[src/rtl/mont_pkg.sv]
// Shared types for the Montgomery exponentiation sequencer.
// Holds the sequencer state enum, default widths and the op-code enum
// used when tracing multiplier operations.
package mont_pkg;

    localparam int unsigned W_DEF     = 256;
    localparam int unsigned EXP_W_DEF = 32;

    typedef enum logic [2:0] {
        ST_IDLE,
        ST_TOMONT,
        ST_SQR,
        ST_MUL,
        ST_FROMMONT,
        ST_FIN
    } state_t;

    typedef enum logic [1:0] {
        OP_TOMONT,
        OP_SQR,
        OP_MUL,
        OP_FROMMONT
    } op_t;

endpackage

[src/rtl/mont_msb_find.sv]
// Priority encoder: index of the highest set bit of value, plus a zero flag.
// Used only when MONT_EXP_LZ_SKIP_EN is defined.
module mont_msb_find #(
    parameter int unsigned EXP_W = 32,
    parameter int unsigned IDX_W = (EXP_W > 1) ? $clog2(EXP_W) : 1
) (
    input  logic [EXP_W-1:0] value,
    output logic [IDX_W-1:0] idx,
    output logic             zero
);

    // Scan upward so the last set bit seen (the highest) wins.
    always_comb begin
        idx  = '0;
        zero = 1'b1;
        for (int unsigned k = 0; k < EXP_W; k++) begin
            if (value[k]) begin
                idx  = IDX_W'(k);
                zero = 1'b0;
            end
        end
    end

endmodule

[src/rtl/mont_exp_seq.sv]
// Left-to-right square-and-multiply sequencer driving one Montgomery
// multiplier through a start/done handshake.
// Optional feature: MONT_EXP_LZ_SKIP_EN skips the leading-zero squares of
// the exponent (and the whole loop for exponent == 0).
module mont_exp_seq
    import mont_pkg::*;
#(
    parameter int unsigned W     = W_DEF,
    parameter int unsigned EXP_W = EXP_W_DEF
) (
    input  logic             clk,
    input  logic             rst,
    input  logic             start,
    input  logic [W-1:0]     base,
    input  logic [EXP_W-1:0] exponent,
    input  logic [W-1:0]     r2,
    input  logic [W-1:0]     rmodn,
    output logic             busy,
    output logic             done,
    output logic [W-1:0]     result,
    output logic             mm_start,
    output logic [W-1:0]     mm_a,
    output logic [W-1:0]     mm_b,
    input  logic             mm_done,
    input  logic [W-1:0]     mm_res
);

    localparam int unsigned IDX_W = (EXP_W > 1) ? $clog2(EXP_W) : 1;

    state_t           state;
    logic [EXP_W-1:0] exp_q;
    logic [W-1:0]     acc;
    logic [W-1:0]     base_m;
    logic [IDX_W-1:0] idx;
    logic             wait_done;
    logic             last_bit;

`ifdef MONT_EXP_LZ_SKIP_EN
    logic [IDX_W-1:0] lz_idx;
    logic             lz_zero;
    logic             exp_zero;

    mont_msb_find #(
        .EXP_W (EXP_W),
        .IDX_W (IDX_W)
    ) u_msb_find (
        .value (exponent),
        .idx   (lz_idx),
        .zero  (lz_zero)
    );
`endif

    // A completion only counts once the issue pulse has dropped.
    always_comb begin
        wait_done = mm_done && !mm_start;
        last_bit  = (idx == '0);
    end

    // Sequencer FSM with registered handshake, operand and status outputs.
    always_ff @(posedge clk) begin
        if (!rst) begin
            state    <= ST_IDLE;
            busy     <= 1'b0;
            done     <= 1'b0;
            mm_start <= 1'b0;
            mm_a     <= '0;
            mm_b     <= '0;
            result   <= '0;
            exp_q    <= '0;
            acc      <= '0;
            base_m   <= '0;
            idx      <= '0;
`ifdef MONT_EXP_LZ_SKIP_EN
            exp_zero <= 1'b0;
`endif
        end else begin
            mm_start <= 1'b0;
            done     <= 1'b0;
            case (state)
                ST_IDLE: begin
                    if (start) begin
                        exp_q    <= exponent;
                        acc      <= rmodn;
`ifdef MONT_EXP_LZ_SKIP_EN
                        idx      <= lz_idx;
                        exp_zero <= lz_zero;
`else
                        idx      <= IDX_W'(EXP_W - 1);
`endif
                        busy     <= 1'b1;
                        mm_start <= 1'b1;
                        mm_a     <= base;
                        mm_b     <= r2;
                        state    <= ST_TOMONT;
                    end
                end
                ST_TOMONT: begin
                    if (wait_done) begin
                        base_m   <= mm_res;
                        mm_start <= 1'b1;
`ifdef MONT_EXP_LZ_SKIP_EN
                        if (exp_zero) begin
                            mm_a  <= acc;
                            mm_b  <= W'(1);
                            state <= ST_FROMMONT;
                        end else begin
                            mm_a  <= acc;
                            mm_b  <= acc;
                            state <= ST_SQR;
                        end
`else
                        mm_a     <= acc;
                        mm_b     <= acc;
                        state    <= ST_SQR;
`endif
                    end
                end
                // SQR and MUL forward mm_res straight into the next operands,
                // since acc only takes that value at this same edge.
                ST_SQR, ST_MUL: begin
                    if (wait_done) begin
                        acc      <= mm_res;
                        mm_start <= 1'b1;
                        if (state == ST_SQR && exp_q[idx]) begin
                            mm_a  <= mm_res;
                            mm_b  <= base_m;
                            state <= ST_MUL;
                        end else if (last_bit) begin
                            mm_a  <= mm_res;
                            mm_b  <= W'(1);
                            state <= ST_FROMMONT;
                        end else begin
                            idx   <= idx - IDX_W'(1);
                            mm_a  <= mm_res;
                            mm_b  <= mm_res;
                            state <= ST_SQR;
                        end
                    end
                end
                ST_FROMMONT: begin
                    if (wait_done) begin
                        result <= mm_res;
                        done   <= 1'b1;
                        state  <= ST_FIN;
                    end
                end
                ST_FIN: begin
                    busy  <= 1'b0;
                    state <= ST_IDLE;
                end
                default: state <= ST_IDLE;
            endcase
        end
    end

endmodule

[config.mk]
export PLATFORM = ihp-sg13g2
export DESIGN_NAME = mont_exp_seq
export DESIGN_NICKNAME = d
export VERILOG_FILES = /design/src/rtl/mont_pkg.sv /design/src/rtl/mont_msb_find.sv /design/src/rtl/mont_exp_seq.sv
export SDC_FILE = /design/constraint.sdc
export NUM_CORES = 2
export LEC_CHECK = 0
export ABC_AREA = 1
export BUFFER_PORTS_ARGS = -buffer_cell sg13g2_buf_2
export CAP_MARGIN = 25
export CORE_AREA = 20 20 601 604
export CTS_CLUSTER_SIZE = 8
export DETAILED_ROUTE_END_ITERATION = 6
export DIE_AREA = 0 0 621 624
export SETUP_SLACK_MARGIN = 0.4
export SYNTH_ARGS = -nofsm -noshare
export SYNTH_HDL_FRONTEND = slang
export SYNTH_SLANG_ARGS = --single-unit
[constraint.sdc]
create_clock -name clk -period 1.8 [get_ports clk]
set_input_delay 0.18 -clock clk [delete_from_list [all_inputs] [get_ports clk]]
set_output_delay 0.18 -clock clk [all_outputs]
set_load 0.05 [all_outputs]
[ihp-sg13g2_excerpts/config.mk]
# From ihp-sg13g2/config.mk (excerpt)
# A value set with ?= is a default, which the design's own settings replace.
export DONT_USE_CELLS += \
sg13g2_lgcp_1 \
sg13g2_sighold \
sg13g2_slgcp_1 \
sg13g2_dfrbp_2
export CORE_MARGIN ?= 17.5
export PLACE_DENSITY ?= 0.65
export MIN_ROUTING_LAYER    ?= Metal2
export MAX_ROUTING_LAYER    ?= Metal5
[ihp-sg13g2_excerpts/tech.lef]
# From ihp-sg13g2/lef/sg13g2_tech.lef (excerpt)
LAYER Metal1
  TYPE ROUTING ;
  DIRECTION HORIZONTAL ;
  PITCH 0.42 ;
  WIDTH 0.16 ;
END Metal1
LAYER Metal2
  TYPE ROUTING ;
  DIRECTION VERTICAL ;
  PITCH 0.48 ;
  WIDTH 0.20 ;
END Metal2
LAYER Metal3
  TYPE ROUTING ;
  DIRECTION HORIZONTAL ;
  PITCH 0.42 ;
  WIDTH 0.20 ;
END Metal3
LAYER Metal4
  TYPE ROUTING ;
  DIRECTION VERTICAL ;
  PITCH 0.48 ;
  WIDTH 0.20 ;
END Metal4
LAYER Metal5
  TYPE ROUTING ;
  DIRECTION HORIZONTAL ;
  PITCH 0.42 ;
  WIDTH 0.20 ;
END Metal5
# From ihp-sg13g2/lef/sg13g2_stdcell.lef (excerpt)
SITE CoreSite
  CLASS CORE ;
  SIZE 0.48 BY 3.78 ;
END CoreSite
[ihp-sg13g2_excerpts/setRC.tcl]
# From ihp-sg13g2/setRC.tcl (excerpt)
# kohm/um and pF/um, for estimates until the routed wires are extracted.
set_layer_rc -layer Metal2 -resistance 2.53519E-03 -capacitance 1.69121E-04
set_layer_rc -layer Metal3 -resistance 1.54329E-03 -capacitance 1.82832E-04
set_layer_rc -layer Metal4 -resistance 6.31424E-04 -capacitance 1.66454E-04
set_layer_rc -layer Metal5 -resistance 6.84051E-04 -capacitance 8.57431E-05
set_wire_rc -signal -resistance 2.07259E-03 -capacitance 1.73072E-04
set_wire_rc -clock -resistance 2.48603E-03 -capacitance 1.44812E-04
[ihp-sg13g2_excerpts/cells.lib]
/* An excerpt, not the whole library; the values are those that the flow read. Cells: for some kinds
   of gate, the type with the most instances after synthesis. It also covers part of the worst setup
   path after synthesis. Some of that path's arcs have their delay table, with only the index points
   near the path's slews and loads. Further tables are examples, with their first few index points
   only. Everything else is left out. */
/* ihp-sg13g2/lib/sg13g2_stdcell_typ_1p20V_25C.lib */
library (sg13g2_stdcell_typ_1p20V_25C) {
  delay_model : table_lookup;
  capacitive_load_unit (1,pf);
  leakage_power_unit : "1pW";
  time_unit : "1ns";
  voltage_unit : "1V";
  input_threshold_pct_fall : 50;
  input_threshold_pct_rise : 50;
  nom_temperature : 25;
  nom_voltage : 1.2;
  output_threshold_pct_fall : 50;
  output_threshold_pct_rise : 50;
  slew_lower_threshold_pct_fall : 20;
  slew_lower_threshold_pct_rise : 20;
  slew_upper_threshold_pct_fall : 80;
  slew_upper_threshold_pct_rise : 80;
  operating_conditions (sg13g2_stdcell_typ_1p20V_25C) {
    process : 1;
    temperature : 25;
    voltage : 1.2;
  }
  power_lut_template (POWER_7x7ds1) {
    variable_1 : input_transition_time;
    variable_2 : total_output_net_capacitance;
  }
  lu_table_template (TIMING_DELAY_7x7ds1) {
    variable_1 : input_net_transition;
    variable_2 : total_output_net_capacitance;
  }
  power_lut_template (passive_POWER_7x1ds1) {
    variable_1 : input_transition_time;
  }
  cell (sg13g2_a21oi_1) {
    area : 9.072;
    cell_leakage_power : 114.477;
    pin (Y) {
      direction : "output";
      function : "!((A1*A2)+B1)";
      max_capacitance : 0.3;
      internal_power () {
        related_pin : "B1";
        rise_power (POWER_7x7ds1) {
          index_1 ("0.0186, 0.0966");
          index_2 ("0.001, 0.0234, 0.039");
          values ( \
            "0.00220478, 0.00264468, 0.0026041", \
            "0.00214634, 0.00240001, 0.00244723" \
          );
        }
      }
    }
    pin (A1) {
      direction : "input";
      capacitance : 0.00301392;
    }
    pin (A2) {
      direction : "input";
      capacitance : 0.00304949;
    }
    pin (B1) {
      direction : "input";
      capacitance : 0.00287829;
    }
  }
  cell (sg13g2_a21oi_2) {
    area : 14.5152;
    pin (Y) {
      direction : "output";
      function : "!((A1*A2)+B1)";
      max_capacitance : 0.6;
      timing () {
        related_pin : "A1";
        timing_sense : negative_unate;
        timing_type : combinational;
        cell_fall (TIMING_DELAY_7x7ds1) {
          index_1 ("0.0186, 0.0966, 0.174");
          index_2 ("0.001, 0.0468");
          values ( \
            "0.0360945, 0.133629", \
            "0.0637239, 0.17566", \
            "0.0806653, 0.212489" \
          );
        }
      }
    }
    pin (A1) {
      direction : "input";
      capacitance : 0.00581304;
    }
    pin (A2) {
      direction : "input";
      capacitance : 0.00608028;
    }
    pin (B1) {
      direction : "input";
      capacitance : 0.00564011;
    }
  }
  cell (sg13g2_and2_1) {
    area : 9.072;
    pin (X) {
      direction : "output";
      function : "(A*B)";
      max_capacitance : 0.3;
      timing () {
        related_pin : "A";
        timing_sense : positive_unate;
        timing_type : combinational;
        cell_fall (TIMING_DELAY_7x7ds1) {
          index_1 ("0.0186, 0.0966");
          index_2 ("0.001, 0.0234, 0.039");
          values ( \
            "0.0563805, 0.112298, 0.147222", \
            "0.0899375, 0.147249, 0.182314" \
          );
        }
      }
    }
    pin (A) {
      direction : "input";
      capacitance : 0.00254256;
    }
    pin (B) {
      direction : "input";
      capacitance : 0.00253612;
    }
  }
  cell (sg13g2_buf_16) {
    area : 45.36;
    pin (X) {
      direction : "output";
      function : "A";
      max_capacitance : 4.8;
      timing () {
        related_pin : "A";
        timing_sense : positive_unate;
        timing_type : combinational;
        cell_fall (TIMING_DELAY_7x7ds1) {
          index_1 ("0.0186, 0.0966");
          index_2 ("0.001, 0.3744");
          values ( \
            "0.0631229, 0.12956", \
            "0.100157, 0.167888" \
          );
        }
      }
    }
    pin (A) {
      direction : "input";
      capacitance : 0.0170499;
    }
  }
  cell (sg13g2_dfrbpq_1) {
    area : 48.9888;
    cell_leakage_power : 510.516;
    pin (Q) {
      direction : "output";
      function : "IQ";
      max_capacitance : 0.3;
    }
    pin (CLK) {
      direction : "input";
      capacitance : 0.00276968;
      internal_power () {
        rise_power (passive_POWER_7x1ds1) {
          index_1 ("0.0186, 0.0966");
          values ( \
            "0.0110468, 0.0106605" \
          );
        }
      }
    }
    pin (D) {
      direction : "input";
      capacitance : 0.00141962;
    }
    pin (RESET_B) {
      direction : "input";
      capacitance : 0.00508666;
    }
    ff (IQ,IQN) {
      clear : "RESET_B'";
      clocked_on : "CLK";
      next_state : "D";
    }
  }
  cell (sg13g2_inv_1) {
    area : 5.4432;
    cell_leakage_power : 63.0032;
    pin (Y) {
      direction : "output";
      function : "!(A)";
      max_capacitance : 0.3;
    }
    pin (A) {
      direction : "input";
      capacitance : 0.00286745;
    }
  }
  cell (sg13g2_nand2_1) {
    area : 7.2576;
    pin (Y) {
      direction : "output";
      function : "!(A*B)";
      max_capacitance : 0.3;
      timing () {
        related_pin : "A";
        timing_sense : negative_unate;
        timing_type : combinational;
        cell_rise (TIMING_DELAY_7x7ds1) {
          index_1 ("0.0186, 0.0966, 0.174");
          index_2 ("0.001, 0.0234");
          values ( \
            "0.022718, 0.0868603", \
            "0.0437056, 0.129513", \
            "0.0541793, 0.163308" \
          );
        }
      }
    }
    pin (A) {
      direction : "input";
      capacitance : 0.00288593;
    }
    pin (B) {
      direction : "input";
      capacitance : 0.00297812;
    }
  }
  cell (sg13g2_nor2_2) {
    area : 10.8864;
    pin (Y) {
      direction : "output";
      function : "!(A+B)";
      max_capacitance : 0.3;
      timing () {
        related_pin : "A";
        timing_sense : negative_unate;
        timing_type : combinational;
        cell_rise (TIMING_DELAY_7x7ds1) {
          index_1 ("0.0186, 0.0966, 0.174");
          index_2 ("0.001, 0.0234");
          values ( \
            "0.0393946, 0.106203", \
            "0.0627281, 0.136898", \
            "0.0745904, 0.16073" \
          );
        }
      }
    }
    pin (A) {
      direction : "input";
      capacitance : 0.00580332;
    }
    pin (B) {
      direction : "input";
      capacitance : 0.00560432;
    }
  }
  cell (sg13g2_o21ai_1) {
    area : 9.072;
    cell_leakage_power : 126.64;
    pin (Y) {
      direction : "output";
      function : "!((A1+A2)*B1)";
      max_capacitance : 0.3;
    }
    pin (A1) {
      direction : "input";
      capacitance : 0.00337155;
    }
    pin (A2) {
      direction : "input";
      capacitance : 0.0033406;
    }
    pin (B1) {
      direction : "input";
      capacitance : 0.00320963;
    }
  }
}
==> Use of the excerpt's cells after synthesis <==
{ "synth_cells_by_type": {"columns": ["cell", "n", "area_um2"], "rows": [
  ["a21oi_1", 2147, 19477.6],
  ["dfrbpq_1", 1323, 64812.2],
  ["o21ai_1", 1315, 11929.7],
  ["inv_1", 1023, 5568.4],
  ["nand2_1", 522, 3788.5],
  ["a21oi_2", 50, 725.8],
  ["buf_16", 8, 362.9],
  ["nor2_2", 8, 87.1],
  ["and2_1", 1, 9.1],
  ["other types (16)", 1381, 13018.2],
  ["total", 7778, 119779.4]
]} }

==> Cell delays on the worst setup path before layout <==
Ideal clock, no wire load.
{ "synth_launch": {"path_kind": "register to register", "launch_clock_arrival_ns": 0.0000} }
{ "synth_path_arcs": {"columns": ["cell", "pins", "edges", "input_slew_ns", "fanout", "load_pF", "arc_delay_ns"], "rows": [
  ["dfrbpq_1", "CLK->Q", "rise->fall", 0.0000, 1, 0.0084, 0.1635],
  ["buf_8", "A->X", "fall->fall", 0.0358, 3, 0.0252, 0.0798],
  ["buf_16", "A->X", "fall->fall", 0.0256, 10, 0.0346, 0.0724],
  ["nor2_2", "A->Y", "fall->rise", 0.0227, 4, 0.0151, 0.0828],
  ["nand3_1", "C->Y", "rise->fall", 0.0803, 1, 0.0028, 0.0890],
  ["nand2_1", "A->Y", "fall->rise", 0.0526, 1, 0.0030, 0.0384],
  ["nor2b_1", "A->Y", "rise->fall", 0.0361, 1, 0.0028, 0.0313],
  ["nand2_1", "A->Y", "fall->rise", 0.0241, 1, 0.0029, 0.0299],
  ["nand2_1", "A->Y", "rise->fall", 0.0280, 1, 0.0055, 0.0522],
  ["nand2_2", "A->Y", "fall->rise", 0.0449, 2, 0.0060, 0.0349],
  ["nand3_1", "B->Y", "rise->fall", 0.0354, 1, 0.0084, 0.1044],
  ["buf_8", "A->X", "fall->fall", 0.0959, 5, 0.0216, 0.1072],
  ["and2_1", "A->X", "fall->fall", 0.0263, 1, 0.0084, 0.0782],
  ["buf_8", "A->X", "fall->fall", 0.0371, 3, 0.0336, 0.0834],
  ["buf_16", "A->X", "fall->fall", 0.0287, 7, 0.0673, 0.0797],
  ["buf_16", "A->X", "fall->fall", 0.0288, 10, 0.0980, 0.0853],
  ["buf_16", "A->X", "fall->fall", 0.0344, 10, 0.0550, 0.0803],
  ["nand2_2", "A->Y", "fall->rise", 0.0267, 1, 0.0058, 0.0295],
  ["a21oi_2", "A1->Y", "rise->fall", 0.0298, 1, 0.0014, 0.0410]
]} }
{ "synth_path_end": {"t_arrival_ns": 1.3632, "t_required_ns": 1.6764, "slack_ns": 0.3132} }

==> summary.txt <==
Floorplan
  • Die width: slightly above 600 um
  • # IOs: about 1800
  • Die Y: between 600 and 700 um
  • Cell Rows: between 150 and 200
  • Die area: about 0.39 mm2
  • Initial Utilization: between 30% and 40%
  • Placeable Area: between 0.3 and 0.4 mm2
  • # Taps: 0

Setup path
  • Buffer and inverter count on the worst path: 7
  • CP delay by family, top: simple AND/OR/NAND/NOR gates
  • CP startpoint kind: register
  • Critical path depth: 18
  • CP max-delay cell: dfrbpq_2
  • Flop2flop setup slack: -0.03 ns
  • CP required: approximately 2.1 ns
  • Crit-path cells: buf_1 -> nand2_1 -> nand2_1 -> nand2_2 -> nor2_2 -> nor2b_2 -> nor2b_1 -> nand2_1 -> nand3_1 -> buf_4 -> and2_2 -> buf_16 -> buf_1 -> buf_16 -> buf_16 -> buf_16 -> nand2_2 -> a21oi_2
  • Cells on worst reg2reg path: 18
  • CP Max Fanout: 7
  • R2R Path End: mm_b[226]$_SDFFE_PN0P_
  • Reg2reg start: idx[2]$_SDFFE_PN0P_
  • Worst path max stage delay: approximately 0.25 ns
  • Crit path capture type: register
  • Crit path kind: reg -> reg
  • Crit-path most repeated cell: buf_16
  • WP data arrival: roughly 2.2 ns

STA
  • Slew @ Worst Pin: roughly 0.42 ns
  • Setup ws final: -0.0295 ns
  • Final Setup Violations: 12
  • Fmax: 0.547 GHz
  • Fin crit share: 102%
  • Setup_tns: -0.130 ns
  • Worst slew margin: between 80% and 90%
  • Final min period: roughly 1.8 ns
  • Max-fanout violation count: 1
  • Final Max Slew Viols: 0
  • RSZ-0062 raised after global routing: true
  • Clock skew: roughly 0.021 ns
  • Final hold vios: 0

Clock network
  • Clock sinks: between 1000 and 1500
  • # H-tree levels: 5
  • Clk root buf: buf_16
  • TritonCTS clock tree: done
  • CTS Buf Count: roughly 220
  • Reg clk slew, reported paths: 0.03 ns
  • Clk Latency, worst-skew pair: between 0.4 and 0.5 ns
  • Clk buf depth: 4

Place
  • Cell area after placement: approximately 0.15 mm2
  • Pre-CTS worst setup slack: -0.357 ns
  • Placer Congestion: just under 0.7
  • IO Port Bufs: around 1800
  • Post-Place Cells: around 12000
  • DP Wirelength: around 420 mm

Pwr
  • Peak supply drop: about 28000 uV
  • P_leak: ~11 uW
  • Pwr per Cell Area: ~770 mW/mm2

Cells and area
  • Finished Cell Area: between 0.15 and 0.2 mm2
  • Area occupied by multi-input gates: approximately 0.044 mm2
  • Ratio of cells with drive above 1 in the final layout: 23.7%
  • Fill count: between 15000 and 20000
  • Storage cell area: between 0.06 and 0.07 mm2
  • Finished Layout Cells: roughly 13000
  • Nets: ~14000
  • Layout overhead on the synthesized area: 54.8%

Global routing
  • Antenna violations before repair: 23
  • GRT Util Overall: about 16%
  • Largest net degree at the start of global routing: 17
  • Number of global-route vias before repair: around 76000
  • First-pass GRT wire length: about 700 mm
  • Gr ovfl total: 0

Drt
  • Residual DRC: 0
  • Drt wl/cell: around 40 um
  • Routed WL: between 500 and 600 mm
  • Vias: about 80000
  • WL Metal4: ~51 mm
  • Iteration count of the initial detailed-routing pass: 5
  • Metal3 wire length: roughly 230 mm
  • Number of routed nets with antenna violations: 0
  • Wire length on Metal2: roughly 240 mm
  • Vias/cell: approximately 6.2
  • DR iter-0 viols: 7753

Yosys
  • Mean Syn Cell Area: 15.4 um2
  • Count leader, synth: a21oi_1
  • Synth area leader: dfrbpq_1
  • Total of warnings raised by yosys: 1
  • Synth cell types: 25
  • Mapped Area: 0.120 mm2
  • Flops & latches, synth: 1323
  • Most instantiated cells after synthesis: a21oi_1 (2147), dfrbpq_1 (1323), o21ai_1 (1315)
  • Primary FF master, synth: dfrbpq_1
  • Dominant cells by area after synthesis: dfrbpq_1 (54%), a21oi_1 (16%), o21ai_1 (10%)
  • Yosys top cell area share: 54.1%
  • Post-synthesis sequential area ratio: between 50 and 60%
  • Cells after synthesis: just under 8000

Run status
  • Failing checks: fanout limit, setup timing
  • Status: complete, but fails checks

Hold path
  • WHS Endpoint: mm_b[11]$_SDFFE_PN0P_
  • HP Start: r2[11]
  • Hold path depth: 4
  • HP Class: in -> reg

Run
  • Max-Cap Viols: 0
cells by family (layout without fill, tap and decap cells):
group | count (synthesis) | count (layout) | share of synthesized area (%)
AO/OA/AOI/OAI | 3615 | 3615 | 28.1
flip-flops | 1323 | 1323 | 54.1
other | 1 | 1337 | 0.00606
AND/OR/NAND/NOR | 1144 | 1144 | 7.56
buffers and inverters | 1695 | 5554 | 10.3
cell usage in the layout, fill, tap and decap left out, drive strengths merged, types with 2 or more instances in the layout:
| cell | instances |
|---|---|
| dfrbpq | 1323 |
| nor2b | 260 |
| a22oi | 2 |
| dlygate4sd3 | 1054 |
| buf | 3467 |
| nand2 | 574 |
| a221oi | 101 |
| inv | 1033 |
| antennanp | 14 |
| o21ai | 1315 |
| nand3 | 26 |
| a21oi | 2197 |
| tiehi | 1323 |
| nor2 | 281 |
layout make-up:
type,instances,share of cell area [%]
inverters,1031,3.05
clock buffers,222,5.42
repair buffers,4299,27.4
tie cells,1323,5.18
multi-input cells,4759,23.9
clock inverters,2,0.00587
diodes,14,0.0411
flip-flops and latches,1323,35.0
stage by stage:
| step | total power, uW | util [%] | hold slack [ns] |
|---|---|---|---|
| after floorplan | 84700 | - | 0.266 |
| after global placement | 105000 | 45.3 | 0.274 |
| after detailed placement | 106000 | 45.3 | 0.278 |
| after CTS | 138000 | 54.3 | 0.00124 |
| after global routing | 147000 | 55.2 | 0.0289 |
| final | 143000 | 55.2 | 0.157 |
worst max-delay path by stage:
stage	startpoint	endpoint
floorplan	idx[0]$_SDFFE_PN0P_	mm_b[249]$_SDFFE_PN0P_
global placement	idx[2]$_SDFFE_PN0P_	mm_b[161]$_SDFFE_PN0P_
detailed placement	idx[0]$_SDFFE_PN0P_	mm_b[216]$_SDFFE_PN0P_
CTS	idx[2]$_SDFFE_PN0P_	mm_b[254]$_SDFFE_PN0P_
global route	idx[2]$_SDFFE_PN0P_	mm_b[115]$_SDFFE_PN0P_
finish	idx[2]$_SDFFE_PN0P_	mm_b[226]$_SDFFE_PN0P_
tightest hold or removal path, delay by kind of cell:
family	cells	cell delay [ns]
and+or+nand+nor	1	0.07
AOI/OAI and AO/OA	2	0.15
buffers and inverters	1	0.14
flip-flops by register name (all words and copies together), names as in the netlist, 3 cells and up:
register,count
result,256
exp_q,32
base_m,256
idx,5
mm_b,256
acc,256
mm_a,256
state,3
per-layer routing:
metal | track usage [%] | part of all wire [%]
Metal2 | 37.7 | 45
Metal3 | 26.1 | 44
Metal4 | 2.45 | 9.9
Metal5 | 0.403 | 0.98
where the power goes:
group / switching (uW) / internal [uW]
registers: 4420 / 52700
clock network: 9820 / 17900
logic: 36300 / 21700
repair_timing:
item | in CTS | in global routing
endpoints found under the setup margin | 1195 | 1294
setup buffers | 34 | 31
gates resized for setup | 333 | 425
hold endpoints to repair | 1311 | 1
hold buffers | 1053 | 1
pin swaps | 35 | 82
No activity file was read; power rests on OpenSTA's default activity.
